The PDK used here is IHP SG13G2 with a modified .lib file: the timing, capacitance and power values were changed, while the .lef, .gds and wire RC files are unchanged. All results below are for the modified .lib, and differ from what the original PDK gives.

$ cat src/rtl/call_stack_pkg.sv
// Shared defaults and the pointer-width helper for the return-address stack.
package call_stack_pkg;

    localparam int DEFAULT_DATA_WIDTH = 16;
    localparam int DEFAULT_DEPTH      = 8;

    function automatic int ptr_width(input int depth);
        return $clog2(depth);
    endfunction

endpackage

$ cat src/rtl/call_stack_mem.sv
// Return-address storage: synchronous write port, combinational read of the top entry (sp-1).
module call_stack_mem
    import call_stack_pkg::*;
#(
    parameter int DataWidth = DEFAULT_DATA_WIDTH,
    parameter int Depth     = DEFAULT_DEPTH,
    parameter int PtrWidth  = ptr_width(Depth)
) (
    input  logic                 clk,
    input  logic                 we,
    input  logic [PtrWidth-1:0]  waddr,
    input  logic [DataWidth-1:0] wdata,
    input  logic [PtrWidth-1:0]  sp,
    output logic [DataWidth-1:0] rdata
);

    localparam logic [PtrWidth-1:0] PTR_ONE = 1;

    logic [DataWidth-1:0] mem_q [Depth];
    logic [PtrWidth-1:0]  top_addr;

    always_ff @(posedge clk) begin
        if (we) begin
            mem_q[waddr] <= wdata;
        end
    end

    assign top_addr = sp - PTR_ONE;
    assign rdata    = mem_q[top_addr];

endmodule

$ cat src/rtl/call_stack.sv
// Hardware return-address stack for nested subroutine calls.
// CALL_STACK_ERR_EN: full push is dropped and sticky Overflow/Underflow flags are kept;
// otherwise full push overwrites the oldest entry circularly and the flags read 0.
module call_stack
    import call_stack_pkg::*;
#(
    parameter int DataWidth = DEFAULT_DATA_WIDTH,
    parameter int Depth     = DEFAULT_DEPTH,
    parameter int PtrWidth  = ptr_width(Depth)
) (
    input  logic                 Clk,
    input  logic                 Reset,
    input  logic                 Push,
    input  logic                 Pop,
    input  logic                 Flush,
    input  logic [DataWidth-1:0] DIn,
    output logic [DataWidth-1:0] DOut,
    output logic [PtrWidth:0]    Count,
    output logic                 Empty,
    output logic                 Full,
    output logic                 Overflow,
    output logic                 Underflow
);

    localparam logic [PtrWidth:0]   FULL_CNT = (PtrWidth+1)'(Depth);
    localparam logic [PtrWidth:0]   CNT_ONE  = 1;
    localparam logic [PtrWidth-1:0] PTR_ONE  = 1;

    logic [PtrWidth-1:0]  sp_q, sp_d;
    logic [PtrWidth:0]    count_q, count_d;
    logic                 we;
    logic [PtrWidth-1:0]  waddr;
    logic [DataWidth-1:0] rd_data;

`ifdef CALL_STACK_ERR_EN
    logic ovf_q, ovf_d;
    logic unf_q, unf_d;
`endif

    assign Empty = (count_q == '0);
    assign Full  = (count_q == FULL_CNT);
    assign Count = count_q;
    assign DOut  = Empty ? '0 : rd_data;

    always_comb begin
        sp_d    = sp_q;
        count_d = count_q;
        we      = 1'b0;
        waddr   = sp_q;
`ifdef CALL_STACK_ERR_EN
        ovf_d   = ovf_q;
        unf_d   = unf_q;
`endif
        if (Flush) begin
            sp_d    = '0;
            count_d = '0;
        end else if (Push && Pop && !Empty) begin
            // Return-then-call: replace the top in place, legal even when full.
            we    = 1'b1;
            waddr = sp_q - PTR_ONE;
        end else if (Push) begin
            if (!Full) begin
                we      = 1'b1;
                sp_d    = sp_q + PTR_ONE;
                count_d = count_q + CNT_ONE;
            end else begin
`ifdef CALL_STACK_ERR_EN
                ovf_d = 1'b1;
`else
                we   = 1'b1;
                sp_d = sp_q + PTR_ONE;
`endif
            end
        end else if (Pop) begin
            if (!Empty) begin
                sp_d    = sp_q - PTR_ONE;
                count_d = count_q - CNT_ONE;
            end else begin
`ifdef CALL_STACK_ERR_EN
                unf_d = 1'b1;
`endif
            end
        end
    end

    always_ff @(posedge Clk) begin
        if (Reset) begin
            sp_q    <= '0;
            count_q <= '0;
`ifdef CALL_STACK_ERR_EN
            ovf_q   <= 1'b0;
            unf_q   <= 1'b0;
`endif
        end else begin
            sp_q    <= sp_d;
            count_q <= count_d;
`ifdef CALL_STACK_ERR_EN
            ovf_q   <= ovf_d;
            unf_q   <= unf_d;
`endif
        end
    end

`ifdef CALL_STACK_ERR_EN
    assign Overflow  = ovf_q;
    assign Underflow = unf_q;
`else
    assign Overflow  = 1'b0;
    assign Underflow = 1'b0;
`endif

    call_stack_mem #(
        .DataWidth (DataWidth),
        .Depth     (Depth),
        .PtrWidth  (PtrWidth)
    ) u_mem (
        .clk   (Clk),
        .we    (we && !Reset),
        .waddr (waddr),
        .wdata (DIn),
        .sp    (sp_q),
        .rdata (rd_data)
    );

endmodule

$ cat config.mk
export PLATFORM = ihp-sg13g2
export DESIGN_NAME = call_stack
export DESIGN_NICKNAME = d
export VERILOG_FILES = /design/src/rtl/call_stack_pkg.sv /design/src/rtl/call_stack_mem.sv /design/src/rtl/call_stack.sv
export SDC_FILE = /design/constraint.sdc
export NUM_CORES = 1
export LEC_CHECK = 0
export BUFFER_PORTS_ARGS = -buffer_cell sg13g2_buf_4
export CAP_MARGIN = 0
export CORE_MARGIN = 35
export CORE_UTILIZATION = 60
export CTS_BUF_LIST = sg13g2_buf_16
export CTS_CLUSTER_SIZE = 7
export DETAILED_ROUTE_END_ITERATION = 10
export LIB_FILES = /design/modified/sg13g2_stdcell_typ_1p20V_25C.lib
export PLACE_DENSITY_LB_ADDON = 0.3
export SLEW_MARGIN = 20
export SYNTH_ARGS = -nofsm -noshare
export SYNTH_HDL_FRONTEND = slang
export SYNTH_HIERARCHICAL = 1
export SYNTH_SLANG_ARGS = --single-unit
$ cat constraint.sdc
create_clock -name Clk -period 2.75 [get_ports Clk]
set_input_delay 0.1375 -clock Clk [delete_from_list [all_inputs] [get_ports Clk]]
set_output_delay 0.1375 -clock Clk [all_outputs]
set_load 0.005 [all_outputs]
$ cat ihp-sg13g2_excerpts/config.mk
# From ihp-sg13g2/config.mk (excerpt)
# A value set with ?= is a default, which the design's own settings replace.
export DONT_USE_CELLS += \
sg13g2_lgcp_1 \
sg13g2_sighold \
sg13g2_slgcp_1 \
sg13g2_dfrbp_2
export CORE_MARGIN ?= 17.5
export PLACE_DENSITY ?= 0.65
export MIN_ROUTING_LAYER    ?= Metal2
export MAX_ROUTING_LAYER    ?= Metal5
$ cat ihp-sg13g2_excerpts/tech.lef
# From ihp-sg13g2/lef/sg13g2_tech.lef (excerpt)
LAYER Metal1
  TYPE ROUTING ;
  DIRECTION HORIZONTAL ;
  PITCH 0.42 ;
  WIDTH 0.16 ;
END Metal1
LAYER Metal2
  TYPE ROUTING ;
  DIRECTION VERTICAL ;
  PITCH 0.48 ;
  WIDTH 0.20 ;
END Metal2
LAYER Metal3
  TYPE ROUTING ;
  DIRECTION HORIZONTAL ;
  PITCH 0.42 ;
  WIDTH 0.20 ;
END Metal3
LAYER Metal4
  TYPE ROUTING ;
  DIRECTION VERTICAL ;
  PITCH 0.48 ;
  WIDTH 0.20 ;
END Metal4
LAYER Metal5
  TYPE ROUTING ;
  DIRECTION HORIZONTAL ;
  PITCH 0.42 ;
  WIDTH 0.20 ;
END Metal5
# From ihp-sg13g2/lef/sg13g2_stdcell.lef (excerpt)
SITE CoreSite
  CLASS CORE ;
  SIZE 0.48 BY 3.78 ;
END CoreSite
$ cat ihp-sg13g2_excerpts/setRC.tcl
# From ihp-sg13g2/setRC.tcl (excerpt)
# kohm/um and pF/um, for estimates until the routed wires are extracted.
set_layer_rc -layer Metal2 -resistance 2.53519E-03 -capacitance 1.69121E-04
set_layer_rc -layer Metal3 -resistance 1.54329E-03 -capacitance 1.82832E-04
set_layer_rc -layer Metal4 -resistance 6.31424E-04 -capacitance 1.66454E-04
set_layer_rc -layer Metal5 -resistance 6.84051E-04 -capacitance 8.57431E-05
set_wire_rc -signal -resistance 2.07259E-03 -capacitance 1.73072E-04
set_wire_rc -clock -resistance 2.48603E-03 -capacitance 1.44812E-04
$ cat ihp-sg13g2_excerpts/modified/cells.lib
/* modified .lib (not the original values) */
/* Excerpt of the modified library that the flow read. It holds, for a selection of cell families,
   the type with the most instances after synthesis (run 1). It also covers part of the worst setup
   path after layout (run 1). Some of that path's arcs have their delay table, with only the index
   points near the path's slews and loads. Of an arc's conditions, only those that set its delay on
   the path are kept. Further tables are examples, with their first few index points only. Other
   cells, attributes and tables are omitted. */
/* /design/modified/sg13g2_stdcell_typ_1p20V_25C.lib (modified) */
library (sg13g2_stdcell_typ_1p20V_25C) {
  delay_model : table_lookup;
  capacitive_load_unit (1,pf);
  leakage_power_unit : "1pW";
  time_unit : "1ns";
  voltage_unit : "1V";
  nom_voltage : 1.2;
  power_lut_template (POWER_7x7ds1) {
    variable_1 : input_transition_time;
    variable_2 : total_output_net_capacitance;
  }
  lu_table_template (TIMING_DELAY_7x7ds1) {
    variable_1 : input_net_transition;
    variable_2 : total_output_net_capacitance;
  }
  power_lut_template (passive_POWER_7x1ds1) {
    variable_1 : input_transition_time;
  }
  cell (sg13g2_a21oi_1) {
    area : 9.072;
    cell_leakage_power : 185.453;
    pin (Y) {
      direction : "output";
      function : "!((A1*A2)+B1)";
      timing () {
        related_pin : "A1";
        timing_sense : negative_unate;
        timing_type : combinational;
        cell_rise (TIMING_DELAY_7x7ds1) {
          index_1 ("0.0186, 0.0966, 0.174");
          index_2 ("0.001, 0.0234, 0.039");
          values ( \
            "0.0666125, 0.253758, 0.381605", \
            "0.10316, 0.29985, 0.428299", \
            "0.123166, 0.338602, 0.468685" \
          );
        }
      }
    }
    pin (A1) {
      direction : "input";
      capacitance : 0.00232072;
    }
    pin (A2) {
      direction : "input";
      capacitance : 0.00234811;
    }
    pin (B1) {
      direction : "input";
      capacitance : 0.00221628;
    }
  }
  cell (sg13g2_and2_1) {
    area : 9.072;
    cell_leakage_power : 227.056;
    pin (X) {
      direction : "output";
      function : "(A*B)";
      timing () {
        related_pin : "A";
        timing_sense : positive_unate;
        timing_type : combinational;
        cell_rise (TIMING_DELAY_7x7ds1) {
          index_1 ("0.0186, 0.0966");
          index_2 ("0.001, 0.0234");
          values ( \
            "0.0490601, 0.0999607", \
            "0.0728805, 0.124501" \
          );
        }
      }
    }
    pin (A) {
      direction : "input";
      capacitance : 0.00264426;
    }
    pin (B) {
      direction : "input";
      capacitance : 0.00263756;
    }
  }
  cell (sg13g2_buf_1) {
    area : 7.2576;
    cell_leakage_power : 95.9758;
    pin (X) {
      direction : "output";
      function : "A";
      timing () {
        related_pin : "A";
        timing_sense : positive_unate;
        timing_type : combinational;
        cell_rise (TIMING_DELAY_7x7ds1) {
          index_1 ("0.0186, 0.0966, 0.174, 0.3294");
          index_2 ("0.0234, 0.039, 0.0648, 0.108, 0.18");
          values ( \
            "0.103784, 0.143002, 0.207737, 0.315872, 0.496096", \
            "0.134305, 0.173588, 0.238221, 0.346522, 0.526658", \
            "0.153701, 0.192909, 0.257651, 0.365807, 0.546216", \
            "0.182434, 0.221567, 0.286017, 0.394046, 0.574281" \
          );
        }
      }
    }
    pin (A) {
      direction : "input";
      capacitance : 0.00160701;
    }
  }
  cell (sg13g2_buf_4) {
    area : 14.5152;
    pin (X) {
      direction : "output";
      function : "A";
      timing () {
        related_pin : "A";
        timing_sense : positive_unate;
        timing_type : combinational;
        cell_fall (TIMING_DELAY_7x7ds1) {
          index_1 ("0.0186, 0.0966, 0.174");
          index_2 ("0.001, 0.0936");
          values ( \
            "0.0562001, 0.113981", \
            "0.0898606, 0.14855", \
            "0.112073, 0.172639" \
          );
        }
      }
    }
    pin (A) {
      direction : "input";
      capacitance : 0.00262853;
    }
  }
  cell (sg13g2_dfrbpq_1) {
    area : 48.9888;
    cell_leakage_power : 382.887;
    pin (Q) {
      direction : "output";
      function : "IQ";
      timing () {
        related_pin : "CLK";
        timing_sense : non_unate;
        timing_type : rising_edge;
        cell_rise (TIMING_DELAY_7x7ds1) {
          index_1 ("0.0186, 0.0966, 0.174");
          index_2 ("0.0234, 0.039, 0.0648");
          values ( \
            "0.175029, 0.209249, 0.266026", \
            "0.205165, 0.239476, 0.29597", \
            "0.225348, 0.25965, 0.316136" \
          );
        }
      }
    }
    pin (CLK) {
      direction : "input";
      capacitance : 0.00238192;
      internal_power () {
        rise_power (passive_POWER_7x1ds1) {
          index_1 ("0.0186, 0.0966, 0.174");
          values ( \
            "0.0112677, 0.0108737, 0.0109006" \
          );
        }
      }
    }
    pin (D) {
      direction : "input";
      capacitance : 0.00122087;
    }
    pin (RESET_B) {
      direction : "input";
      capacitance : 0.00437453;
    }
    ff (IQ,IQN) {
      clear : "RESET_B'";
      clocked_on : "CLK";
      next_state : "D";
    }
  }
  cell (sg13g2_inv_1) {
    area : 5.4432;
    cell_leakage_power : 76.2339;
    pin (Y) {
      direction : "output";
      function : "!(A)";
      timing () {
        related_pin : "A";
        timing_sense : negative_unate;
        timing_type : combinational;
        cell_rise (TIMING_DELAY_7x7ds1) {
          index_1 ("0.0186, 0.0966");
          index_2 ("0.001, 0.0234, 0.039");
          values ( \
            "0.0267341, 0.110366, 0.166578", \
            "0.0517834, 0.165593, 0.224045" \
          );
        }
      }
    }
    pin (A) {
      direction : "input";
      capacitance : 0.00255203;
    }
  }
  cell (sg13g2_mux2_1) {
    area : 18.144;
    cell_leakage_power : 332.558;
    pin (X) {
      direction : "output";
      function : "(!S*A0)+(S*A1)";
      timing () {
        related_pin : "A0";
        timing_sense : positive_unate;
        timing_type : combinational;
        cell_fall (TIMING_DELAY_7x7ds1) {
          index_1 ("0.0186, 0.0966, 0.174");
          index_2 ("0.001, 0.0234");
          values ( \
            "0.0777483, 0.137293", \
            "0.103026, 0.163443", \
            "0.122177, 0.184408" \
          );
        }
      }
      internal_power () {
        related_pin : "S";
        rise_power (POWER_7x7ds1) {
          index_1 ("0.0186, 0.0966, 0.174");
          index_2 ("0.001, 0.0234, 0.039");
          values ( \
            "0.0123444, 0.012862, 0.0128994", \
            "0.0122202, 0.0127116, 0.012791", \
            "0.0121778, 0.0125728, 0.0126566" \
          );
        }
      }
    }
    pin (A0) {
      direction : "input";
      capacitance : 0.00211322;
    }
    pin (A1) {
      direction : "input";
      capacitance : 0.0021923;
    }
    pin (S) {
      direction : "input";
      capacitance : 0.00383824;
    }
  }
  cell (sg13g2_mux4_1) {
    area : 38.1024;
    pin (X) {
      direction : "output";
      function : "(A0*(!S0*!S1))+(A1*(S0*!S1))+(A2*(!S0*S1))+(A3*(S0*S1))";
      timing () {
        related_pin : "S0";
        timing_sense : negative_unate;
        timing_type : combinational;
        when : "(A2 * !A3 * S1)";
        cell_fall (TIMING_DELAY_7x7ds1) {
          index_1 ("0.0966, 0.174, 0.3294, 0.6408");
          index_2 ("0.001, 0.0234, 0.039");
          values ( \
            "0.187542, 0.252185, 0.284452", \
            "0.207748, 0.27232, 0.304237", \
            "0.237478, 0.301898, 0.333685", \
            "0.281895, 0.346529, 0.37821" \
          );
        }
      }
    }
    pin (A0) {
      direction : "input";
      capacitance : 0.00211462;
    }
    pin (A1) {
      direction : "input";
      capacitance : 0.0020974;
    }
    pin (A2) {
      direction : "input";
      capacitance : 0.0021136;
    }
    pin (A3) {
      direction : "input";
      capacitance : 0.00216054;
    }
    pin (S0) {
      direction : "input";
      capacitance : 0.00626907;
    }
    pin (S1) {
      direction : "input";
      capacitance : 0.00381372;
    }
  }
  cell (sg13g2_nand2b_1) {
    area : 9.072;
    cell_leakage_power : 177.493;
    pin (Y) {
      direction : "output";
      function : "!(!A_N*B)";
      timing () {
        related_pin : "A_N";
        timing_sense : positive_unate;
        timing_type : combinational;
        cell_rise (TIMING_DELAY_7x7ds1) {
          index_1 ("0.0186, 0.0966, 0.174");
          index_2 ("0.001, 0.0234, 0.039");
          values ( \
            "0.0557362, 0.125792, 0.17236", \
            "0.091422, 0.162089, 0.208857", \
            "0.113928, 0.185242, 0.231935" \
          );
        }
      }
    }
    pin (A_N) {
      direction : "input";
      capacitance : 0.00188343;
    }
    pin (B) {
      direction : "input";
      capacitance : 0.00254131;
    }
  }
  cell (sg13g2_nor2b_1) {
    area : 9.072;
    cell_leakage_power : 188.874;
    pin (Y) {
      direction : "output";
      function : "!(A+!B_N)";
      timing () {
        related_pin : "B_N";
        timing_sense : positive_unate;
        timing_type : combinational;
        cell_fall (TIMING_DELAY_7x7ds1) {
          index_1 ("0.0186, 0.0966");
          index_2 ("0.001, 0.0234");
          values ( \
            "0.0524465, 0.100498", \
            "0.0821682, 0.131271" \
          );
        }
      }
      internal_power () {
        related_pin : "B_N";
        rise_power (POWER_7x7ds1) {
          index_1 ("0.0186, 0.0966, 0.174");
          index_2 ("0.001, 0.0234, 0.039");
          values ( \
            "0.00606852, 0.00630115, 0.00628454", \
            "0.00592995, 0.00622771, 0.00635801", \
            "0.00588356, 0.00615706, 0.00616655" \
          );
        }
      }
    }
    pin (A) {
      direction : "input";
      capacitance : 0.00292348;
    }
    pin (B_N) {
      direction : "input";
      capacitance : 0.00226593;
    }
  }
  cell (sg13g2_o21ai_1) {
    area : 9.072;
    cell_leakage_power : 206.423;
    pin (Y) {
      direction : "output";
      function : "!((A1+A2)*B1)";
      timing () {
        related_pin : "A1";
        timing_sense : negative_unate;
        timing_type : combinational;
        cell_rise (TIMING_DELAY_7x7ds1) {
          index_1 ("0.0186, 0.0966, 0.174");
          index_2 ("0.001, 0.0234, 0.039");
          values ( \
            "0.0808782, 0.270589, 0.400491", \
            "0.115371, 0.309799, 0.440043", \
            "0.1378, 0.343356, 0.474077" \
          );
        }
      }
    }
    pin (A1) {
      direction : "input";
      capacitance : 0.00246123;
    }
    pin (A2) {
      direction : "input";
      capacitance : 0.00243864;
    }
    pin (B1) {
      direction : "input";
      capacitance : 0.00234303;
    }
  }
  cell (sg13g2_or2_1) {
    area : 9.072;
    cell_leakage_power : 116.044;
    pin (X) {
      direction : "output";
      function : "(A+B)";
      timing () {
        related_pin : "A";
        timing_sense : positive_unate;
        timing_type : combinational;
        cell_rise (TIMING_DELAY_7x7ds1) {
          index_1 ("0.0186, 0.0966");
          index_2 ("0.001, 0.0234");
          values ( \
            "0.0434024, 0.0942026", \
            "0.0720184, 0.123222" \
          );
        }
      }
    }
    pin (A) {
      direction : "input";
      capacitance : 0.00190094;
    }
    pin (B) {
      direction : "input";
      capacitance : 0.00176878;
    }
  }
  cell (sg13g2_tiehi) {
    area : 7.2576;
    cell_leakage_power : 95.2284;
    pin (L_HI) {
      direction : "output";
      function : "1";
    }
  }
  cell (sg13g2_xor2_1) {
    area : 14.5152;
    cell_leakage_power : 243.958;
    pin (X) {
      direction : "output";
      function : "(A^B)";
      timing () {
        related_pin : "A";
        timing_sense : non_unate;
        timing_type : combinational;
        cell_rise (TIMING_DELAY_7x7ds1) {
          index_1 ("0.0186, 0.0966, 0.174");
          index_2 ("0.001, 0.0234, 0.039");
          values ( \
            "0.0510918, 0.16588, 0.244499", \
            "0.0759855, 0.194677, 0.273551", \
            "0.0912195, 0.218918, 0.298453" \
          );
        }
      }
    }
    pin (A) {
      direction : "input";
      capacitance : 0.00505584;
    }
    pin (B) {
      direction : "input";
      capacitance : 0.00451934;
    }
  }
}
(results with the modified .lib)
### Cells and area after synthesis (run 1), for the excerpt's cell types

Instances and area
* mux2_1: number 153, total area 2776.0 µm²
* dfrbpq_1: number 135, total area 6613.5 µm²
* buf_1: number 27, total area 196.0 µm²
* nor2b_1: number 22, total area 199.6 µm²
* mux4_1: number 20, total area 762.0 µm²
* o21ai_1: number 19, total area 172.4 µm²
* nand2b_1: number 17, total area 154.2 µm²
* a21oi_1: number 11, total area 99.8 µm²
* buf_4: number 9, total area 130.6 µm²
* or2_1: number 9, total area 81.6 µm²
* and2_1: number 7, total area 63.5 µm²
* inv_1: number 7, total area 38.1 µm²
* xor2_1: number 3, total area 43.5 µm²
* tiehi: number 2, total area 14.5 µm²
* other types (18): number 79, total area 1014.2 µm²
* total: number 520, total area 12359.6 µm²

### Worst setup path after layout (run 1), arc by arc

With extracted wires. A load is pins plus wire; the timer also models wire resistance, so a delay can differ from the table's value at that load.

* path kind: register -> output
* clock arrival at the launching flip-flop: 0.2184 ns

Arcs
* dfrbpq_1: arc CLK to Q, transitions rise to rise, input wire delay 0.0000 ns, input slew 0.0170 ns, fanout 8, output load 0.0279 pF, arc delay 0.1842 ns
* buf_1: arc A to X, transitions rise to rise, input wire delay 0.0002 ns, input slew 0.0940 ns, fanout 5, output load 0.0340 pF, arc delay 0.1596 ns
* buf_1: arc A to X, transitions rise to rise, input wire delay 0.0007 ns, input slew 0.1300 ns, fanout 7, output load 0.0534 pF, arc delay 0.2176 ns
* buf_1: arc A to X, transitions rise to rise, input wire delay 0.0006 ns, input slew 0.1999 ns, fanout 6, output load 0.0493 pF, arc delay 0.2226 ns
* buf_1: arc A to X, transitions rise to rise, input wire delay 0.0017 ns, input slew 0.1853 ns, fanout 7, output load 0.0724 pF, arc delay 0.2773 ns
* mux4_1: arc S0 to X, transitions rise to fall, input wire delay 0.0014 ns, input slew 0.2684 ns, fanout 1, output load 0.0050 pF, arc delay 0.2374 ns
* mux2_1: arc A0 to X, transitions fall to fall, input wire delay 0.0000 ns, input slew 0.0381 ns, fanout 1, output load 0.0043 pF, arc delay 0.0930 ns
* nor2b_1: arc B_N to Y, transitions fall to fall, input wire delay 0.0000 ns, input slew 0.0308 ns, fanout 1, output load 0.0085 pF, arc delay 0.0731 ns
* buf_4: arc A to X, transitions fall to fall, input wire delay 0.0001 ns, input slew 0.0622 ns, fanout 1, output load 0.0086 pF, arc delay 0.0798 ns

* arrival time: 1.7680 ns
* data required time: 2.6125 ns
* path slack: 0.8445 ns

(results with the modified .lib)
==> results of run 1 <==
[synth_stat cells (all sizes together)]
| master | n | area share (%) |
|---|---|---|
| a21oi | 11 | 0.81 |
| a221oi | 6 | 0.70 |
| a22oi | 2 | 0.18 |
| and2 | 7 | 0.51 |
| buf | 53 | 5.7 |
| dfrbpq | 135 | 54 |
| inv | 7 | 0.31 |
| mux2 | 153 | 22 |
| mux4 | 20 | 6.2 |
| nand2 | 9 | 0.56 |
| nand2b | 18 | 1.4 |
| nand3 | 5 | 0.37 |
| nand3b | 8 | 0.82 |
| nor2 | 19 | 1.3 |
| nor2b | 22 | 1.6 |
| nor3 | 3 | 0.22 |
| nor4 | 4 | 0.44 |
| o21ai | 19 | 1.4 |
| or2 | 9 | 0.66 |
| or3 | 2 | 0.21 |
| tiehi | 2 | 0.12 |
| tielo | 1 | 0.059 |
| xnor2 | 2 | 0.23 |
| xor2 | 3 | 0.35 |
[critical path, cell delays in order (launching register included)]
cell and delay [ns]:
dfrbpq_1 0.18, buf_1 0.16, buf_1 0.22, buf_1 0.22, buf_1 0.28, mux4_1 0.24, mux2_1 0.09, nor2b_1 0.07
buf_4 0.08
[where the power goes]
part,total [W],switching (W),internal (W)
combinational,0.000455,0.000146,0.000309
sequential,0.00311,0.0000784,0.00303
clock,0.00405,0.000713,0.00333
total,0.00761,0.000938,0.00667
[final cells by class]
class                           instances  area, µm²  area share (%)
Sequential cell                       135       6610            41.8
Timing Repair Buffer                   85        922            5.83
Clock inverter                          7       38.1           0.241
Tie cell                              137        994            6.29
Multi-Input combinational cell        322       4990            31.5
Clock buffer                           49       2220            14.1
Inverter                                7       38.1           0.241
[cell families after synthesis]
family	count (synthesis)
other	3
AOI/OAI and AO/OA	38
DFF	135
muxes	173
and+or+nand+nor	106
buffers and inverters	60
xor gates and xnor gates	5
[state kept, by name, summed over array words and instances (netlist names)]
| register | count |
|---|---|
| u_mem/mem_q | 128 |
| Count | 4 |
| sp_q | 3 |
[metrics by stage]
stage | setup WS [ns] | hold slack, ns | total power, W | utilization [%]
after global routing | 0.714 | 0.0482 | 0.00777 | 79.1
after floorplan | 1.36 | 0.229 | 0.00346 | -
after CTS | 0.795 | 0.0704 | 0.00762 | 79.1
after detailed placement | 1.01 | 0.239 | 0.00355 | 67.8
after global placement | 1.09 | 0.237 | 0.00353 | 67.8
final | 0.844 | 0.0887 | 0.00761 | 79.1
[path summary, 6_finish.rpt]
path	to	slack, ns	cells past startpoint	from
hold reg to reg	u_mem/mem_q[4][1]$_DFFE_PP_	0.24	1	u_mem/mem_q[4][1]$_DFFE_PP_
setup reg to reg	u_mem/mem_q[5][13]$_DFFE_PP_	0.98	9	Count[0]$_SDFFE_PP0P_
setup / recovery	DOut[8]	0.84	8	sp_q[0]$_SDFFE_PP0P_
hold / removal	u_mem/mem_q[0][7]$_DFFE_PP_	0.09	2	DIn[7]
[routing by layer]
| layer | routed length (µm) | global-route usage (%) |
|---|---|---|
| Metal2 | 12800 | 17.6 |
| Metal3 | 9340 | 10.1 |
| Metal4 | 685 | 0.182 |
| Metal5 | 0 | 0 |
==> flow_summary.json, run 1 <==
{
  "n_antenna_cell": 0,
  "cp-start-kind": "register",
  "pwr_density_cell_mw_per_mm2": 481,
  "p_leak_nw": 542,
  "grt-ovfl-total": 0,
  "setup_viol": 0,
  "cts_tree": "done",
  "hold_class": "in -> reg",
  "fillers": 665,
  "layout.nets": 758,
  "grt_pass1_wl_um": 35000,
  "fmax_ghz": 0.525,
  "cts_setup_buffers": 0,
  "period_needed_ns": 1.91,
  "slew_viol_final": 0,
  "clk_path_buf_depth": 3,
  "maxCapViolCount": 0,
  "synth_area_per_cell_um2": 23.8,
  "drcViolationCount": 0,
  "die_w_um": 214,
  "wl_um": 22800,
  "peakVddDrop_uv": 6890,
  "timing.final.hold_violations": 0,
  "placed_cells": 686,
  "areaGrowthSynthToFinish_pct": 28.0,
  "grt_max_degree": 17,
  "final_cells": 742,
  "post_cts_resized": 0,
  "status": "finished with violations",
  "slew_headroom_pct": 89.3,
  "crit_path_end_kind": "output pin",
  "root_buffer": "buf_16",
  "track_usage_pct": 6.76,
  "clk_pin_slew_worst_paths_ns": 0.02,
  "tap_cells": 0,
  "worst_pin_slew_ns": 0.268,
  "synth.area.mux_share_pct": 28.6,
  "final_common_cell": "mux2_1",
  "dieArea_mm2": 0.0456,
  "arrival_ns": 1.77,
  "dpl_cell_area_mm2": 0.0136,
  "cts.sinks": 135,
  "grt_setup_unrepaired": "false",
  "synthXorXnorAreaFrac_pct": 0.587,
  "drv_fanout": 1,
  "core-area_mm2": 0.0200,
  "drive_gt1_share_pct": 13.5,
  "start_util_pct": 61.8,
  "ys_types": 32,
  "critPathKind": "reg -> out",
  "routabilityCongestion": 0.489,
  "synth-seq-cells": 135,
  "hpwlAfterDp_um": 15100,
  "insertion_delay_ns": 0.23,
  "grt_pass1_vias": 4739,
  "drtPass1Iterations": 4,
  "synth_comb_area_leader": "multiplexers",
  "synth-simple-area-share_pct": 8.06,
  "drt_iter0_drc": 248,
  "netlist_instances": 520,
  "synth.yosys.warnings": 4,
  "synth-compound-area-share_pct": 3.08,
  "finalCritPeriodShare_pct": 69.3,
  "seq_area_frac_synth_pct": 53.5,
  "vias": 4489,
  "rows": 37,
  "antenna_found_initial": 0,
  "drtAntennaViolNets": 0,
  "io_buffers": 42,
  "required_ns": 2.61,
  "htreeDepth": 5,
  "wl_per_cell_um": 30.7,
  "finalClockSkew_ns": 0.0102,
  "cts_inserted_buffers": 49,
  "final_cell_area_mm2": 0.0158,
  "postCtsHoldBufs": 0,
  "final_cell_mix": "mux2_1 (153), dfrbpq_1 (135), tiehi (135)",
  "netlist_area_mm2": 0.0124,
  "vias_per_cell": 6.05,
  "crit_fanout": 8,
  "setup_tns_ns": 0,
  "violations": "fanout limit",
  "die_h_um": 214,
  "io_pins": 45
}
Note: power is estimated with default switching activity, not from simulation.
==> run 2, diff against run 1 <==
--- a/config.mk
+++ b/config.mk
@@ -5,10 +5,11 @@
 export SDC_FILE = /design/constraint.sdc
 export NUM_CORES = 1
 export LEC_CHECK = 0
+export ABC_AREA = 1
 export BUFFER_PORTS_ARGS = -buffer_cell sg13g2_buf_4
 export CAP_MARGIN = 0
 export CORE_MARGIN = 35
-export CORE_UTILIZATION = 60
+export CORE_UTILIZATION = 54
 export CTS_BUF_LIST = sg13g2_buf_16
 export CTS_CLUSTER_SIZE = 7
 export DETAILED_ROUTE_END_ITERATION = 10
==> constraint.sdc (replaced) <==
create_clock -name Clk -period 1.7 [get_ports Clk]
set_input_delay 0.085 -clock Clk [delete_from_list [all_inputs] [get_ports Clk]]
set_output_delay 0.085 -clock Clk [all_outputs]
set_load 0.005 [all_outputs]
(results with the modified .lib)
==> run 2 against run 1 <==
Against the previous run:
- the run still ends with fanout limit unresolved
- non-clock buffer count is 35 higher
- final cell count is 52% higher
- hold slack worse by 0.057 ns
- power is 84% higher
- die area is 8.8% higher
- critical path type is now reg -> reg
- critical endpoint is now u_mem/mem_q[3][13]$_DFFE_PP_
- largest cell class unchanged
- largest power group unchanged
==> flow_summary.json, run 2 <==
{
  "status": "finished with violations",
  "violations": "fanout limit",
  "synth.area.mux_share_pct": 0,
  "grt-ovfl-total": 0,
  "die_w_um": 223,
  "seq_area_frac_synth_pct": 52.5,
  "track_usage_pct": 7.15,
  "hpwlAfterDp_um": 18800,
  "cts_inserted_buffers": 49,
  "setup_tns_ns": 0,
  "drtAntennaViolNets": 0,
  "synthFlopType": "dfrbpq_1",
  "start_util_pct": 56.0,
  "drive_gt1_share_pct": 11.3,
  "netlist_area_mm2": 0.0126,
  "vias": 6120,
  "io_buffers": 42,
  "setup.worst_path.start": "Count[0]$_SDFFE_PP0P_",
  "drv_fanout": 1,
  "synth_area_per_cell_um2": 14.5,
  "areaGrowthSynthToFinish_pct": 31.7,
  "critPathMaxStageDelay_ns": 0.19,
  "layout_setup_ws_ns": 0.0831,
  "synth-simple-area-share_pct": 31.4,
  "critPathKind": "reg -> reg",
  "total_power_w": 0.0140,
  "crit_path_end_kind": "register",
  "grt_pass1_wl_um": 40800,
  "timing.final.hold_violations": 0,
  "grt_max_degree": 17,
  "hold_class": "in -> reg",
  "maxCapViolCount": 0,
  "yosysTopAreaCell": "dfrbpq_1",
  "layout.nets": 1143,
  "wl_per_cell_um": 23.2,
  "pwr_density_cell_mw_per_mm2": 843,
  "drt_iter0_drc": 347,
  "netlist_instances": 866,
  "place_ws_ns": 0.127,
  "root_buffer": "buf_16",
  "worst_pin_slew_ns": 0.384,
  "synth-seq-cells": 135,
  "n_antenna_cell": 0,
  "synth_common_cells": "nor2_1 (235), nand2_1 (145), dfrbpq_1 (135)",
  "slew_headroom_pct": 84.7,
  "crit_chain": "nor2_2 -> nand2_2 -> nor2_2 -> nor2b_2 -> nand3_1 -> buf_2 -> nor2_2 -> nand2_1 -> xnor2_1 -> inv_1 -> nand2_1 -> nor2_1 -> buf_1 -> buf_1 -> nand2_1 -> o21ai_1",
  "cp-start-kind": "register",
  "largest_reg_flops": 128,
  "hp-start": "DIn[10]",
  "final_cells": 1127,
  "cts.sinks": 135,
  "io_pins": 45,
  "clk_pin_slew_worst_paths_ns": 0.02,
  "grt_setup_unrepaired": "true",
  "required_ns": 1.82,
  "drcViolationCount": 0,
  "clk_path_buf_depth": 3,
  "die_h_um": 223,
  "rows": 39,
  "synth.yosys.warnings": 4,
  "synthXorXnorAreaFrac_pct": 1.50,
  "grt_pass1_vias": 6204,
  "dieArea_mm2": 0.0496,
  "finalCritPeriodShare_pct": 95.1,
  "yosys-top-cells-area": "dfrbpq_1 (52%), nor2_1 (14%), nand2_1 (8.4%), a21oi_1 (7.8%), nor2b_1 (5.3%)",
  "final_core_util_pct": 73.7,
  "fmax_ghz": 0.618,
  "insertion_delay_ns": 0.22,
  "critPathTopFamily": "simple AND/OR/NAND/NOR gates",
  "htreeDepth": 5,
  "drtPass1Iterations": 4,
  "arrival_ns": 1.73,
  "fillers": 1000,
  "rr_startpoint": "Count[0]$_SDFFE_PP0P_",
  "wl_metal3_um": 11000,
  "peakVddDrop_uv": 13500,
  "largest_register": "u_mem/mem_q",
  "postCtsHoldBufs": 0,
  "final_cell_mix": "nor2_1 (233), nand2_1 (145), tiehi (135)",
  "placed_cells": 1070,
  "route.metal4.wl_um": 1030,
  "setup_viol": 0,
  "period_needed_ns": 1.62,
  "antenna_found_initial": 0,
  "synth_top_area_share_pct": 52.5,
  "wl_um": 26200,
  "final_common_cell": "nor2_1",
  "ys_types": 27,
  "crit_fanout": 7,
  "synth_comb_area_leader": "simple AND/OR/NAND/NOR gates",
  "yosysMostFrequentCell": "nor2_1",
  "slew_viol_final": 0,
  "critPathSlowestCell": "nor2_1",
  "vias_per_cell": 5.43,
  "tap_cells": 0,
  "finalClockSkew_ns": 0.00364,
  "p_leak_nw": 676,
  "synth-compound-area-share_pct": 9.29,
  "routabilityCongestion": 0.503,
  "core-area_mm2": 0.0225,
  "path_buf_inv": 4,
  "wl_metal2_um": 14100,
  "cts_tree": "done"
}
## run 2: cell families (layout without fill, tap and decap cells)
kind of cell	Yosys count	count (layout)
AO/OA/AOI/OAI	129	129
XOR/XNOR	13	13
buffers and inverters	82	209
flip-flops	135	135
other	3	137
AND/OR/NAND/NOR	504	504
## run 2: final cells by class
class / instances / area (µm²) / area share, %
inverter: 33 / 191 / 1.15
clock buffer: 49 / 2220 / 13.4
tie: 137 / 994 / 5.99
multi-input combinational: 646 / 5320 / 32.1
sequential: 135 / 6620 / 39.9
timing repair buffer: 120 / 1210 / 7.29
clock inverter: 7 / 38.1 / 0.230
## run 2: tightest hold or removal path, stage by stage
cell and delay (ns):
buf_4 0.06, nand2_1 0.04, o21ai_1 0.04
## run 2: routing by layer
metal / up-vias / part of all wire, % / GRT usage (%)
Metal3: 167 / 42 / 11.2
Metal5: - / 0.088 / 0
Metal2: 2739 / 54 / 18.0
Metal4: 6 / 4.0 / 0.150
Metal1: 3208 / - / -
## run 2: stage by stage
stage / instance area [µm²] / hold WS (ns)
after floorplan: 13600 / 0.181
after global placement: 14300 / 0.237
final: 16600 / 0.0313
after CTS: 16600 / 0.00886
after detailed placement: 14300 / 0.241
after global routing: 16600 / 0.0129
## run 2: where the power goes
group          internal (W)  switching [W]
Sequential          0.00567       0.000321
Combinational      0.000767       0.000675
Clock               0.00539        0.00116
Total                0.0118        0.00215
## run 2: timing repair
item / CTS / global route
setup buffers: 0 / 1
gates resized for setup: 0 / 11
setup endpoints to repair: 0 / 68
## run 2: final timing paths
check                                                    end  slack, ns  cells past startpoint
worst min register to register  u_mem/mem_q[0][15]$_DFFE_PP_       0.24                      2
worst max-delay path            u_mem/mem_q[3][13]$_DFFE_PP_       0.08                     16
worst max register to register  u_mem/mem_q[3][13]$_DFFE_PP_       0.08                     16
worst min-delay path            u_mem/mem_q[3][10]$_DFFE_PP_       0.03                      3
==> run 3, diff against run 2 <==
--- a/config.mk
+++ b/config.mk
@@ -10,7 +10,6 @@
 export CAP_MARGIN = 0
 export CORE_MARGIN = 35
 export CORE_UTILIZATION = 54
-export CTS_BUF_LIST = sg13g2_buf_16
 export CTS_CLUSTER_SIZE = 7
 export DETAILED_ROUTE_END_ITERATION = 10
 export LIB_FILES = /design/modified/sg13g2_stdcell_typ_1p20V_25C.lib
(results with the modified .lib)
==> run 3 against run 2 <==
Against the previous run:
- the run still ends with fanout limit unresolved
- utilization decreased by 2.9 points
- routed wire length down 4.4%
- setup slack better by 0.0085 ns
- hold slack better by 0.073 ns
- clock-buffer cell count unchanged
- sequential power is essentially flat
- maximum frequency rose by 0.53%
- combinational power hardly changed
==> flow_summary.json, run 3 (same netlist as run 2, synthesis figures left out) <==
{
  "reg2reg_slack_ns": 0.09,
  "finalCritPeriodShare_pct": 94.6,
  "placed_cells": 1070,
  "drt_iter0_drc": 272,
  "grt-ovfl-total": 0,
  "final_common_cell": "nor2_1",
  "grt_max_degree": 17,
  "critPathKind": "reg -> reg",
  "die_h_um": 223,
  "largest_register": "u_mem/mem_q",
  "start_util_pct": 56.0,
  "violations": "fanout limit",
  "reg2reg_to": "u_mem/mem_q[3][13]$_DFFE_PP_",
  "grt_pass1_vias": 6120,
  "grt_pass1_wl_um": 39400,
  "layout_setup_ws_ns": 0.0917,
  "tap_cells": 0,
  "place_ws_ns": 0.127,
  "slew_viol_final": 0,
  "finalClockSkew_ns": 0.00675,
  "peakVddDrop_uv": 13100,
  "critPathCapture": "u_mem/mem_q[3][13]$_DFFE_PP_",
  "track_usage_pct": 6.90,
  "antenna_found_initial": 0,
  "p_leak_nw": 714,
  "cts_setup_buffers": 0,
  "largest_reg_flops": 128,
  "critPathSlowestCell": "dfrbpq_1",
  "vias": 5976,
  "crit_cells": 15,
  "io_pins": 45,
  "crit_path_end_kind": "register",
  "cts_inserted_buffers": 49,
  "worst_pin_slew_ns": 0.369,
  "status": "finished with violations",
  "path_buf_inv": 3,
  "clk_pin_slew_worst_paths_ns": 0.02,
  "final_cell_area_mm2": 0.0159,
  "drv_fanout": 1,
  "vias_per_cell": 5.29,
  "total_power_w": 0.0120,
  "drtPass1Iterations": 4,
  "die_w_um": 223,
  "cp-start-kind": "register",
  "final_cell_mix": "nor2_1 (234), nand2_1 (144), tiehi (135)",
  "drcViolationCount": 0,
  "areaGrowthSynthToFinish_pct": 26.4,
  "dieArea_mm2": 0.0496,
  "root_buffer": "buf_8",
  "setup.worst_path.start": "Count[0]$_SDFFE_PP0P_",
  "drive_gt1_share_pct": 11.3,
  "fmax_ghz": 0.622,
  "final_cells": 1130,
  "clk_path_buf_depth": 3,
  "holdWs_ns": 0.104,
  "htreeDepth": 5,
  "drtAntennaViolNets": 0,
  "rows": 39,
  "wl_um": 25000,
  "worstRegToRegCells": 15,
  "crit_fanout": 7,
  "critPathTopFamily": "simple AND/OR/NAND/NOR gates",
  "critPathMaxStageDelay_ns": 0.18,
  "cts.sinks": 135,
  "dpl_cell_area_mm2": 0.0143,
  "period_needed_ns": 1.61,
  "wl_per_cell_um": 22.1,
  "hpwlAfterDp_um": 18800,
  "crit_chain": "nor2_2 -> nand2_2 -> nor2_2 -> nor2b_2 -> nand3_1 -> nor2_1 -> nand2_1 -> xnor2_1 -> inv_1 -> nand2_1 -> nor2_1 -> buf_1 -> buf_1 -> nand2_1 -> o21ai_1",
  "slew_headroom_pct": 85.3,
  "core-area_mm2": 0.0225,
  "crit_top_cell": "nand2_1",
  "pwr_density_cell_mw_per_mm2": 752,
  "insertion_delay_ns": 0.29,
  "layout.nets": 1146,
  "io_buffers": 42,
  "cts_tree": "done",
  "required_ns": 1.88,
  "timing.final.hold_violations": 0,
  "maxCapViolCount": 0,
  "n_antenna_cell": 0,
  "setup_viol": 0,
  "arrival_ns": 1.79,
  "hold_class": "in -> reg",
  "routabilityCongestion": 0.503,
  "grt_setup_unrepaired": "true",
  "rr_startpoint": "Count[0]$_SDFFE_PP0P_"
}
## run 3: report_power, final
| part | internal (W) | total [W] | switching (W) |
|---|---|---|---|
| registers | 0.00566 | 0.00597 | 0.000307 |
| logic | 0.000774 | 0.00142 | 0.000648 |
| clock network | 0.00359 | 0.00459 | 0.000998 |
## run 3: worst reg2reg max path, stage delays in order, from the launching register on
cell and delay, ns:
dfrbpq_1 0.18, nor2_2 0.05, nand2_2 0.04, nor2_2 0.04, nor2b_2 0.05, nand3_1 0.15
nor2_1 0.11, nand2_1 0.08, xnor2_1 0.12, inv_1 0.07, nand2_1 0.08, nor2_1 0.17
buf_1 0.16, buf_1 0.10, nand2_1 0.05, o21ai_1 0.05
## run 3: worst min-delay path by stage
stage	to	startpoint	slack, ns	cells after the start
2_1_floorplan	u_mem/mem_q[3][10]$_DFFE_PP_	DIn[10]	0.18	2
3_3_place_gp	u_mem/mem_q[0][4]$_DFFE_PP_	u_mem/mem_q[0][4]$_DFFE_PP_	0.24	2
3_5_place_dp	u_mem/mem_q[0][15]$_DFFE_PP_	u_mem/mem_q[0][15]$_DFFE_PP_	0.24	2
4_1_cts	sp_q[0]$_SDFFE_PP0P_	Pop	0.09	5
5_1_grt	sp_q[0]$_SDFFE_PP0P_	Pop	0.10	5
6_report	sp_q[0]$_SDFFE_PP0P_	Pop	0.10	5
## run 3: layer usage
layer / wire (µm) / track usage [%] / up-vias / part of all wire, %
Metal1: - / - / 3210 / -
Metal2: 13500 / 17.1 / 2656 / 54
Metal3: 10900 / 11.1 / 107 / 44
Metal4: 585 / 0 / 3 / 2.3
Metal5: 17 / 0 / - / 0.068
## run 3: timing repair
item	CTS	global route
endpoints found under the setup margin	0	56
gates resized for setup	0	13
hold buffers	4	0
hold endpoints to repair	4	0
## run 3: stage by stage
| stage | utilization (%) | setup TNS (ns) |
|---|---|---|
| 2_1_floorplan | - | 0 |
| 3_3_place_gp | 63.5 | 0 |
| 3_5_place_dp | 63.5 | 0 |
| 4_1_cts | 70.7 | 0 |
| 5_1_grt | 70.8 | -0.491 |
| 6_report | 70.8 | 0 |
## run 3: cell type report
cell class / count / area, µm²
flip-flops and latches: 135 / 6620
fillers: 1089 / 6580
multi-input cells: 646 / 5320
clock buffers: 49 / 1500
repair buffers: 123 / 1270
tie cells: 137 / 994
inverters: 33 / 191
clock inverters: 7 / 38.1
